<file path="src/rtl/exe_pkg.sv">
// Shared types and constants for the execution issue/write-back unit.
//   OpNop / OpDebugPrint : opcodes that complete without a RAM write-back
//   exe_state_t          : issue-unit control states
//   exe_entry_t          : in-flight tag {op, dest, squash} held in the tag FIFO
package exe_pkg;

  localparam int unsigned ExeOpW   = 6;
  localparam int unsigned ExeAddrW = 16;

  localparam logic [ExeOpW-1:0] OpNop        = 6'h00;
  localparam logic [ExeOpW-1:0] OpDebugPrint = 6'h3F;

  typedef enum logic [1:0] {
    StIdle,
    StRun,
    StFlush
  } exe_state_t;

  typedef struct packed {
    logic [ExeOpW-1:0]   op;
    logic [ExeAddrW-1:0] dest;
    logic                squash;
  } exe_entry_t;

endpackage

</file>
<file path="src/rtl/exe_tag_fifo.sv">
// In-order tag FIFO for outstanding ALU operations.
//   clk_i, rst_i   : clock, asynchronous active-high reset
//   push_i         : append push_entry_i at the tail (ignored when full and not popping)
//   pop_i          : drop the head entry (ignored when empty)
//   squash_all_i   : set squash on every entry currently held
//   head_o         : oldest entry
//   entries_o      : raw storage, qualified by valid_o, for dependency compares
//   count_o        : occupancy; full_o / empty_o derived from it
// Depth must be a power of two so the pointers wrap naturally.
module exe_tag_fifo import exe_pkg::*; #(
  parameter int unsigned Depth = 4
) (
  input  logic                           clk_i,
  input  logic                           rst_i,
  input  logic                           push_i,
  input  exe_entry_t                     push_entry_i,
  input  logic                           pop_i,
  input  logic                           squash_all_i,
  output exe_entry_t                     head_o,
  output exe_entry_t [Depth-1:0]         entries_o,
  output logic [Depth-1:0]               valid_o,
  output logic [$clog2(Depth+1)-1:0]     count_o,
  output logic                           full_o,
  output logic                           empty_o
);

  localparam int unsigned PtrW = $clog2(Depth);
  localparam int unsigned CntW = $clog2(Depth+1);

  exe_entry_t [Depth-1:0] mem_q, mem_d;
  logic [PtrW-1:0]        rd_ptr_q, wr_ptr_q;
  logic [CntW-1:0]        count_q;
  logic [PtrW-1:0]        offset;
  logic                   do_push, do_pop;

  assign empty_o   = (count_q == '0);
  assign full_o    = (count_q == CntW'(Depth));
  assign do_pop    = pop_i & ~empty_o;
  assign do_push   = push_i & (~full_o | do_pop);
  assign head_o    = mem_q[rd_ptr_q];
  assign entries_o = mem_q;
  assign count_o   = count_q;

  // Slot i is live when its distance from the read pointer is below the occupancy.
  always_comb begin
    valid_o = '0;
    offset  = '0;
    for (int unsigned i = 0; i < Depth; i++) begin
      offset     = PtrW'(i) - rd_ptr_q;
      valid_o[i] = ({1'b0, offset} < count_q);
    end
  end

  // Squash marks stored entries first; a same-cycle push is never squashed.
  always_comb begin
    mem_d = mem_q;
    if (squash_all_i) begin
      for (int unsigned i = 0; i < Depth; i++) begin
        if (valid_o[i]) mem_d[i].squash = 1'b1;
      end
    end
    if (do_push) mem_d[wr_ptr_q] = push_entry_i;
  end

  always_ff @(posedge clk_i or posedge rst_i) begin
    if (rst_i) begin
      mem_q    <= '0;
      rd_ptr_q <= '0;
      wr_ptr_q <= '0;
      count_q  <= '0;
    end else begin
      mem_q    <= mem_d;
      rd_ptr_q <= rd_ptr_q + PtrW'(do_pop);
      wr_ptr_q <= wr_ptr_q + PtrW'(do_push);
      count_q  <= count_q + CntW'(do_push) - CntW'(do_pop);
    end
  end

endmodule

</file>
<file path="src/rtl/exe_issue_unit.sv">
// Execution issue/write-back unit between decode and the ALU, with up to DEPTH ops in flight.
// Ops complete in order through a tag FIFO; a taken branch at the head squashes everything
// younger, and those entries are then drained without writing back.
//   Clock, Reset                 : clock, asynchronous active-high reset
//   iDecValid / oDecReady        : decode handshake
//   iOperation, iSource0/1       : op and operand rows (channel 0 in MSBs)
//   iSrcAddr0/1                  : operand addresses, used only for RAW stalls
//   iDestination                 : write-back address or jump target
//   oALUOperation, oALUSourceA/B : registered op/operands (A = iSource1, B = iSource0)
//   oTriggerALU                  : one-cycle start pulse, the cycle after issue
//   iALUResult, iALUOutputReady  : result of the FIFO head
//   iBranchTaken/NotTaken        : qualify the completing head as a branch
//   oJumpFlag, oJumpIp           : fetch redirect (combinational)
//   oRAMWrite*                   : write-back (combinational, data = iALUResult)
//   oBusy, oOutstanding          : FIFO full or flushing / occupancy
//   oLastDestination             : destination of the most recent issue
//   oProtocolErr                 : sticky, result presented with nothing in flight
// Optional: define EXE_HAZARD_EN to stall issue while an operand address matches a live,
// non-squashed destination in the FIFO.
module exe_issue_unit import exe_pkg::*; #(
  parameter int unsigned WIDTH      = 32,
  parameter int unsigned CHANNELS   = 3,
  parameter int unsigned OP_W       = ExeOpW,
  parameter int unsigned DADDR_W    = ExeAddrW,
  parameter int unsigned ROM_ADDR_W = 16,
  parameter int unsigned DEPTH      = 4
) (
  input  logic                          Clock,
  input  logic                          Reset,
  input  logic                          iDecValid,
  output logic                          oDecReady,
  input  logic [OP_W-1:0]               iOperation,
  input  logic [CHANNELS*WIDTH-1:0]     iSource0,
  input  logic [CHANNELS*WIDTH-1:0]     iSource1,
  input  logic [DADDR_W-1:0]            iSrcAddr0,
  input  logic [DADDR_W-1:0]            iSrcAddr1,
  input  logic [DADDR_W-1:0]            iDestination,
  output logic [OP_W-1:0]               oALUOperation,
  output logic [CHANNELS*WIDTH-1:0]     oALUSourceA,
  output logic [CHANNELS*WIDTH-1:0]     oALUSourceB,
  output logic                          oTriggerALU,
  input  logic [CHANNELS*WIDTH-1:0]     iALUResult,
  input  logic                          iALUOutputReady,
  input  logic                          iBranchTaken,
  input  logic                          iBranchNotTaken,
  output logic                          oJumpFlag,
  output logic [ROM_ADDR_W-1:0]         oJumpIp,
  output logic                          oRAMWriteEnable,
  output logic [DADDR_W-1:0]            oRAMWriteAddress,
  output logic [CHANNELS*WIDTH-1:0]     oRAMWriteData,
  output logic                          oBusy,
  output logic [DADDR_W-1:0]            oLastDestination,
  output logic [$clog2(DEPTH+1)-1:0]    oOutstanding,
  output logic                          oProtocolErr
);

  localparam int unsigned RowW = CHANNELS * WIDTH;
  localparam int unsigned CntW = $clog2(DEPTH+1);

  exe_state_t             state_q, state_d;
  exe_entry_t             head, push_entry;
  exe_entry_t [DEPTH-1:0] entries;
  logic [DEPTH-1:0]       valid;
  logic [CntW-1:0]        count, count_next;
  logic                   full, empty;
  logic                   issue, complete, jump, hazard;

  logic [OP_W-1:0]        alu_op_q;
  logic [RowW-1:0]        src_a_q, src_b_q;
  logic                   trigger_q;
  logic [DADDR_W-1:0]     last_dest_q;
  logic                   perr_q;

  exe_tag_fifo #(
    .Depth (DEPTH)
  ) u_tag_fifo (
    .clk_i        (Clock),
    .rst_i        (Reset),
    .push_i       (issue),
    .push_entry_i (push_entry),
    .pop_i        (complete),
    .squash_all_i (jump),
    .head_o       (head),
    .entries_o    (entries),
    .valid_o      (valid),
    .count_o      (count),
    .full_o       (full),
    .empty_o      (empty)
  );

`ifdef EXE_HAZARD_EN
  always_comb begin
    hazard = 1'b0;
    for (int unsigned i = 0; i < DEPTH; i++) begin
      if (valid[i] && !entries[i].squash &&
          (entries[i].dest == iSrcAddr0 || entries[i].dest == iSrcAddr1)) begin
        hazard = 1'b1;
      end
    end
  end
`else
  logic unused_hazard_inputs;
  assign hazard               = 1'b0;
  assign unused_hazard_inputs = ^{iSrcAddr0, iSrcAddr1, entries, valid};
`endif

  assign push_entry.op     = iOperation;
  assign push_entry.dest   = iDestination;
  assign push_entry.squash = 1'b0;

  assign complete = iALUOutputReady & ~empty;
  assign jump     = complete & iBranchTaken & ~head.squash;

  // Blocking issue during a jump keeps the new op out of the squash that edge.
  assign oDecReady = ~Reset & ~full & (state_q != StFlush) & ~jump & ~hazard;
  assign issue     = iDecValid & oDecReady;

  assign oRAMWriteEnable  = complete & ~head.squash & ~iBranchTaken & ~iBranchNotTaken &
                            (head.op != OpNop) & (head.op != OpDebugPrint);
  assign oRAMWriteAddress = head.dest;
  assign oRAMWriteData    = iALUResult;
  assign oJumpFlag        = jump;
  assign oJumpIp          = head.dest[ROM_ADDR_W-1:0];

  assign oBusy            = full | (state_q == StFlush);
  assign oOutstanding     = count;
  assign oALUOperation    = alu_op_q;
  assign oALUSourceA      = src_a_q;
  assign oALUSourceB      = src_b_q;
  assign oTriggerALU      = trigger_q;
  assign oLastDestination = last_dest_q;
  assign oProtocolErr     = perr_q;

  assign count_next = count + CntW'(issue) - CntW'(complete);

  always_comb begin
    state_d = state_q;
    unique case (state_q)
      StIdle:  if (issue) state_d = StRun;
      StRun: begin
        if (jump) begin
          state_d = (count_next != '0) ? StFlush : StIdle;
        end else if (count_next == '0) begin
          state_d = StIdle;
        end
      end
      StFlush: if (count_next == '0) state_d = StIdle;
      default: state_d = StIdle;
    endcase
  end

  always_ff @(posedge Clock or posedge Reset) begin
    if (Reset) begin
      state_q     <= StIdle;
      alu_op_q    <= '0;
      src_a_q     <= '0;
      src_b_q     <= '0;
      trigger_q   <= 1'b0;
      last_dest_q <= '0;
      perr_q      <= 1'b0;
    end else begin
      state_q   <= state_d;
      trigger_q <= issue;
      if (issue) begin
        alu_op_q    <= iOperation;
        src_a_q     <= iSource1;
        src_b_q     <= iSource0;
        last_dest_q <= iDestination;
      end
      if (iALUOutputReady && empty) perr_q <= 1'b1;
    end
  end

endmodule

</file>
<file path="config.mk">
export PLATFORM = ihp-sg13g2
export DESIGN_NAME = exe_issue_unit
export DESIGN_NICKNAME = d
export VERILOG_FILES = /design/src/rtl/exe_pkg.sv /design/src/rtl/exe_tag_fifo.sv /design/src/rtl/exe_issue_unit.sv
export SDC_FILE = /design/constraint.sdc
export NUM_CORES = 1
export LEC_CHECK = 0
export ABC_CLOCK_PERIOD_IN_PS = 9600
export BUFFER_PORTS_ARGS = -buffer_cell sg13g2_buf_2
export CORE_MARGIN = 22
export CORE_UTILIZATION = 47
export CTS_CLUSTER_SIZE = 6
export DETAILED_ROUTE_END_ITERATION = 16
export MAX_ROUTING_LAYER = Metal4
export PLACE_DENSITY = 0.81
export SYNTH_ARGS = -nofsm -noshare
export SYNTH_HDL_FRONTEND = slang
export SYNTH_SLANG_ARGS = --single-unit
export TNS_END_PERCENT = 5
</file>
<file path="constraint.sdc">
create_clock -name Clock -period 9.6 [get_ports Clock]
set_clock_uncertainty 0.15 [all_clocks]
set_input_delay 2.4 -clock Clock [delete_from_list [all_inputs] [get_ports Clock]]
set_output_delay 2.4 -clock Clock [all_outputs]
set_load 0.1 [all_outputs]
</file>
==> results.json, run 1 <==
{
  "final.setup.tns_ps": 0,
  "grt_pass1_vias": 9833,
  "synth.net_count": 1238,
  "numCtsBuffers": 62,
  "synth_seq_cells": 317,
  "postCtsSetupBuffers": 0,
  "vdd_drop_max_mv": 3.80,
  "dpl.hpwl_um": 47000,
  "fin_crit_sh_pct": 60.9,
  "hp-class": "flop to flop",
  "drv_cap": 0,
  "synth_cell_types": 31,
  "utilization_pct": 60.5,
  "crit_buf_inv": 4,
  "yosysSeqAreaShare_pct": 64.2,
  "combPwrFrac_pct": 40.2,
  "rsz0062_at_grt": "no",
  "hp-start": "oProtocolErr",
  "cp.arrival_ps": 3290,
  "power_frac_clock_pct": 19.7,
  "setup_viol": 0,
  "synthesis.area_mm2": 0.0242,
  "core_mm2": 0.0505,
  "start_util_pct": 47.9,
  "crit_path_max_incr_delay_ps": 330,
  "netSwitchingPower_mw": 2.62,
  "r2r_cells": 11,
  "path_max_fanout": 7,
  "routedWlPerCell_um": 42.6,
  "clkTransAtPathRegs_ps": 20,
  "relSlewSlack_pct": 80.5,
  "drt_iter0_drc": 382,
  "hold_depth": 1,
  "diodes": 0,
  "ios": 699,
  "p_seq_share_pct": 40.2,
  "grt_pass1_wl_um": 82600,
  "outcome": "completed",
  "finalCriticalPeriod_ps": 5840,
  "cts_hold_buffers": 0,
  "drt-vias-per-instance": 6.18,
  "crit_path_end_kind": "output pin",
  "cts-root-buf": "buf_8",
  "synthFlopType": "dfrbpq_1",
  "power.density_mw_per_mm2": 220,
  "ant_nets": 0,
  "cp_top_family": "buffers and inverters",
  "reg2reg_to": "oALUSourceB[10]",
  "hold_end": "oProtocolErr",
  "drc": 0,
  "vias": 8499,
  "die_area_mm2": 0.0734,
  "switching_share_pct": 39.0,
  "routed_wl_um": 58600,
  "overflow": 0,
  "htree_levels": 3,
  "finalNetCount": 1721,
  "r2r-start": "u_tag_fifo.rd_ptr_q[1]",
  "grt_max_degree": 9,
  "std_cell_rows": 59,
  "crit_slowest_cell": "or4_1",
  "finalHoldViolCount": 0,
  "yosys_warnings": 1,
  "antenna_found_initial": 0,
  "clock.fmax_mhz": 171,
  "critPathRequiredTime_ps": 7050,
  "drv_fanout": 0,
  "place_congestion": 0.820,
  "clkSinkCount": 317,
  "port_buffers": 474,
  "cts_buffer_depth": 3,
  "finalPower_mw": 6.72,
  "leakage_nw": 1540,
  "fp.dieW_um": 271,
  "syn_to_final_growth_pct": 26.3,
  "crit_path_cell_trace": "buf_2 -> inv_1 -> or4_1 -> inv_1 -> buf_2",
  "internal-power_mw": 4.10,
  "path_class": "input pin to output pin",
  "avgSynthCellArea_um2": 27.2,
  "worstMarginPinSlew_ps": 489,
  "reg2reg_slack_ps": 6470,
  "syn_inst": 890,
  "grt_usage_pct": 14.1,
  "n_tap_cell": 0,
  "die_h_um": 271,
  "drv_slew": 0,
  "final_layout_size_suffix_gt1_share_pct": 39.4,
  "cts_resized": 0,
  "cts_tree": "done",
  "critPathLaunchType": "input pin",
  "clk_latency_ps": 330,
  "first_pass_iters": 4
}
==> flip-flops by register name, indices dropped and copies added, names as in the netlist <==
register and flops:
u_tag_fifo.entries_o 92, u_tag_fifo.wr_ptr_q 2, state_q 2, oProtocolErr 1, oLastDestination 16, u_tag_fifo.count_o 3, oALUSourceA 96, oALUSourceB 96
u_tag_fifo.rd_ptr_q 2, oTriggerALU 1, oALUOperation 6
==> cell type report <==
cell class                 count  area (um^2)
clock inverter                 1         5.44
clock buffer                  65         2750
fill                        2274        20000
timing repair buffer         581         5080
sequential                   317        15500
multi-input combinational    399         7100
inverter                      12         79.8
==> stage by stage <==
step | instance area, um^2 | std cells | hold slack, ps | setup slack, ps
3_3_place_gp | 27800 | 1309 | 126 | 3830
2_1_floorplan | 24200 | 890 | 112 | 1500
6_report | 30500 | 1375 | 144 | 3760
4_1_cts | 30500 | 1375 | 146 | 3790
3_5_place_dp | 27800 | 1309 | 139 | 3810
5_1_grt | 30500 | 1375 | 157 | 3740
==> logic make-up (layout without fill, tap and decap cells) <==
| logic type | after synthesis | in the layout | share of synthesized area [%] |
|---|---|---|---|
| AO/OA/AOI/OAI | 24 | 24 | 1.06 |
| AND/OR/NAND/NOR | 46 | 46 | 1.79 |
| multiplexers | 325 | 325 | 26.3 |
| flip-flops | 317 | 317 | 64.2 |
| XOR/XNOR | 4 | 4 | 0.240 |
| buffers and inverters | 174 | 659 | 6.45 |
==> worst max-delay path by stage <==
stage / start / endpoint / slack, ps / depth (start not counted)
2_1_floorplan: Reset / oALUOperation[0] / 1500 / 1
6_report: iALUOutputReady / oJumpFlag / 3760 / 5
3_3_place_gp: iALUOutputReady / oJumpFlag / 3830 / 5
4_1_cts: iALUOutputReady / oJumpFlag / 3790 / 5
5_1_grt: iALUOutputReady / oJumpFlag / 3740 / 5
3_5_place_dp: iALUOutputReady / oJumpFlag / 3810 / 5
==> layout by cell type (no fill, tap or decap) <==
master    count
a21o_1        3
a21oi_1       3
a221oi_1      4
a22oi_1       3
and2_1        5
and4_1        2
buf_1       107
buf_16       56
buf_2       474
buf_8         9
dfrbpq_1    317
inv_1        11
inv_2         1
inv_8         1
mux2_1      302
mux4_1       23
nand2_1       6
nand2b_1      2
nand3_1       6
nand3b_1      2
nand4_1       2
nor2_1        9
nor2b_1       2
nor3_1        5
nor3_2        1
nor4_1        1
o21ai_1      11
or3_1         2
or4_1         1
xnor2_1       3
xor2_1        1
==> power groups by stage <==
| stage | Sequential [mW] | Clock, mW | Combinational (mW) |
|---|---|---|---|
| 2_1_floorplan | 3.82 | 0 | 1.16 |
| 3_3_place_gp | 2.69 | 0 | 2.68 |
| 3_5_place_dp | 2.70 | 0 | 2.70 |
| 4_1_cts | 2.70 | 1.33 | 2.71 |
| 5_1_grt | 2.74 | 1.37 | 2.78 |
| 6_report | 2.70 | 1.32 | 2.70 |
==> layer usage <==
metal	GRT usage (%)	routed length [um]
Metal2	22.3	28400
Metal3	18.5	29700
Metal4	0.0768	523
Metal5	-	0
==> cell usage after synthesis, types with 2 or more instances <==
cell	instances	area share [%]
dfrbpq_1	317	64
mux2_1	302	23
buf_1	117	3.5
mux4_1	23	3.6
buf_2	19	0.71
buf_4	17	1.0
o21ai_1	11	0.41
inv_1	10	0.22
buf_8	9	0.88
nor2_1	9	0.27
nand2_1	6	0.18
nand3_1	6	0.22
and2_1	5	0.19
nor3_1	5	0.19
a221oi_1	4	0.24
a21o_1	3	0.16
a21oi_1	3	0.11
a22oi_1	3	0.13
xnor2_1	3	0.18
and4_1	2	0.12
nand2b_1	2	0.075
nand3b_1	2	0.10
nand4_1	2	0.090
nor2b_1	2	0.075
or3_1	2	0.10
==> worst register-to-register path, stage delays in order (launching register included) <==
cell	delay (ps)
dfrbpq_1	280
buf_1	220
mux4_1	220
or4_1	180
nand3_1	450
inv_8	80
buf_1	240
buf_1	250
buf_1	230
buf_1	220
buf_1	260
mux2_1	210
No activity file was read; power rests on OpenSTA's default activity.
==> run 2, diff against run 1 <==
ABC_AREA = 1   (was default)
ABC_CLOCK_PERIOD_IN_PS = 4900   (was 9600)
CORE_UTILIZATION = 43   (was 47)
PLACE_DENSITY = 0.78   (was 0.81)
clock period = 4.9 ns   (was 9.6 ns; I/O delays follow)
==> run 2 against run 1 <==
- via count is 16% higher
- first-iteration DRC count is 17% higher
- core utilization is 5.2 points lower
- global-route usage is 1.2 points lower
- clock-buffer cell count stayed put
- final cell count is 20% higher
- critical path depth is 7 higher
- critical endpoint is now oRAMWriteEnable
- largest power group is now combinational cells
==> results.json, run 2 <==
{
  "synthTopCellsByCount": "dfrbpq_1 (317), mux2_1 (192), nand2_1 (165)",
  "syn_inst": 1144,
  "relSlewSlack_pct": 86.4,
  "path_max_fanout": 8,
  "cts-root-buf": "buf_8",
  "synth_seq_cells": 317,
  "leakage_nw": 1840,
  "finalNetCount": 1996,
  "netlist.area_leader.share_pct": 63.3,
  "routed_wl_um": 58400,
  "path_class": "flop to output pin",
  "grt_pass1_vias": 10900,
  "layout_common_cells": "buf_2 (476), dfrbpq_1 (317), mux2_1 (192)",
  "std_cell_rows": 62,
  "routedWlPerCell_um": 35.4,
  "place_congestion": 0.794,
  "grtUsagemetal4_pct": 0.193,
  "postCtsSetupBuffers": 0,
  "syn_to_final_growth_pct": 26.0,
  "yosys.area.top_type": "dfrbpq_1",
  "cts_hold_buffers": 0,
  "cp.arrival_ps": 2320,
  "htree_levels": 3,
  "critPathRequiredTime_ps": 3520,
  "final.setup.tns_ps": 0,
  "diodes": 0,
  "clkTransAtPathRegs_ps": 20,
  "antenna_found_initial": 0,
  "fp.dieW_um": 283,
  "crit_path_max_incr_delay_ps": 290,
  "yosysSeqAreaShare_pct": 63.3,
  "wl_metal3_um": 27500,
  "drv_fanout": 0,
  "wl_metal4_um": 885,
  "outcome": "completed",
  "vias": 9837,
  "ios": 699,
  "finalHoldViolCount": 0,
  "use_metal2_pct": 21.7,
  "synthFlopType": "dfrbpq_1",
  "grt_use_metal3_pct": 15.8,
  "yosys_warnings": 1,
  "drv_slew": 0,
  "layout_commonest_cell": "buf_2",
  "final_layout_size_suffix_gt1_share_pct": 33.4,
  "ant_nets": 0,
  "postLayoutSetupSlackWorst_ps": 1210,
  "cts_tree": "done",
  "crit_path_end_kind": "output pin",
  "drv_cap": 0,
  "cts_resized": 0,
  "vdd_drop_max_mv": 6.75,
  "cp_common_cell": "buf_1",
  "core_mm2": 0.0559,
  "synthesis.area_mm2": 0.0245,
  "n_tap_cell": 0,
  "synth.net_count": 1492,
  "clkSinkCount": 317,
  "grt_pass1_wl_um": 85300,
  "avgSynthCellArea_um2": 21.4,
  "clock.fmax_mhz": 271,
  "start_util_pct": 43.9,
  "stdcell_area_mm2": 0.0309,
  "finalCriticalPeriod_ps": 3690,
  "busiest_layer": "Metal2",
  "crit_slowest_cell": "dfrbpq_1",
  "critPathLaunchType": "flop",
  "grt_usage_pct": 12.8,
  "overflow": 0,
  "cts_buffer_depth": 3,
  "synth.most_common_cell": "dfrbpq_1",
  "hp-class": "flop to flop",
  "power.density_mw_per_mm2": 479,
  "setup_viol": 0,
  "numCtsBuffers": 62,
  "worstMarginPinSlew_ps": 342,
  "fin_crit_sh_pct": 75.4,
  "synthTopCellsByArea": "dfrbpq_1 (63%), mux2_1 (14%), nand2_1 (4.9%)",
  "synth_cell_types": 28,
  "crit_path_cell_trace": "buf_1 -> buf_1 -> buf_1 -> buf_1 -> a21oi_1 -> o21ai_1 -> nand2_1 -> and3_1 -> nand4_1 -> nand4_1 -> a21oi_1 -> buf_2",
  "rsz0062_at_grt": "no",
  "first_pass_iters": 4,
  "drt_iter0_drc": 447,
  "die_area_mm2": 0.0800,
  "place_area_mm2": 0.0281,
  "wl_metal2_um": 30000,
  "place_ws_ps": 1190,
  "drc": 0,
  "die_h_um": 283,
  "port_buffers": 474,
  "drt-vias-per-instance": 5.96,
  "clk_latency_ps": 320,
  "grt_max_degree": 9,
  "dpl.hpwl_um": 47300
}
==> run 2: final cells by class <==
type / instances / area, um^2
timing repair buffer: 615 / 5330
multi-input combinational: 601 / 6990
sequential: 317 / 15500
fill: 2798 / 25000
inverter: 51 / 287
clock inverter: 1 / 5.44
clock buffer: 65 / 2750
==> run 2: path summary, 6_finish.rpt <==
path                                   startpoint                  end  slack, ps  cells past startpoint
min in group asynchronous                   Reset         oProtocolErr       1170                      3
hold / removal                oLastDestination[8]  oLastDestination[8]        140                      2
setup / recovery           u_tag_fifo.rd_ptr_q[0]      oRAMWriteEnable       1210                     12
hold reg to reg               oLastDestination[8]  oLastDestination[8]        140                      2
max in group asynchronous                   Reset     oALUOperation[3]       2490                      7
setup reg to reg           u_tag_fifo.rd_ptr_q[1]      oALUSourceA[23]       2010                     14
==> run 2: cells by family after synthesis <==
kind of cell / count (synthesis) / share of synthesized area, %
AOI/OAI and AO/OA: 199 / 7.51
and+or+nand+nor: 202 / 6.30
xor gates and xnor gates: 8 / 0.474
buffers and inverters: 226 / 8.18
DFF: 317 / 63.3
muxes: 192 / 14.2
==> run 2: critical path, delay by kind of cell (launching register included) <==
kind / cells / cell delay, ps
flops: 1 / 290
buf+inv: 5 / 960
simple gates: 4 / 430
compound gates: 3 / 300
==> run 2: power by group <==
group	switching, mW	internal (mW)	total [mW]
Clock	0.814	1.78	2.60
Combinational	5.09	1.44	6.53
Sequential	0.444	5.22	5.66
Total	6.35	8.44	14.8
==> run 2: metrics by stage <==
step / util (%) / hold WS (ps) / power (mW) / cells
after global placement: 50.3 / 125 / 12.1 / 1584
after detailed placement: 50.3 / 129 / 12.2 / 1584
after floorplan: - / 113 / 11.0 / 1144
after global routing: 55.2 / 154 / 15.3 / 1650
final: 55.2 / 138 / 14.8 / 1650
after CTS: 55.2 / 139 / 14.9 / 1650
==> run 2: per-layer routing <==
layer | share of wire [%] | up-vias
Metal3 | 47 | 118
Metal4 | 1.5 | 0
Metal1 | - | 5008
Metal5 | 0 | -
Metal2 | 51 | 4711
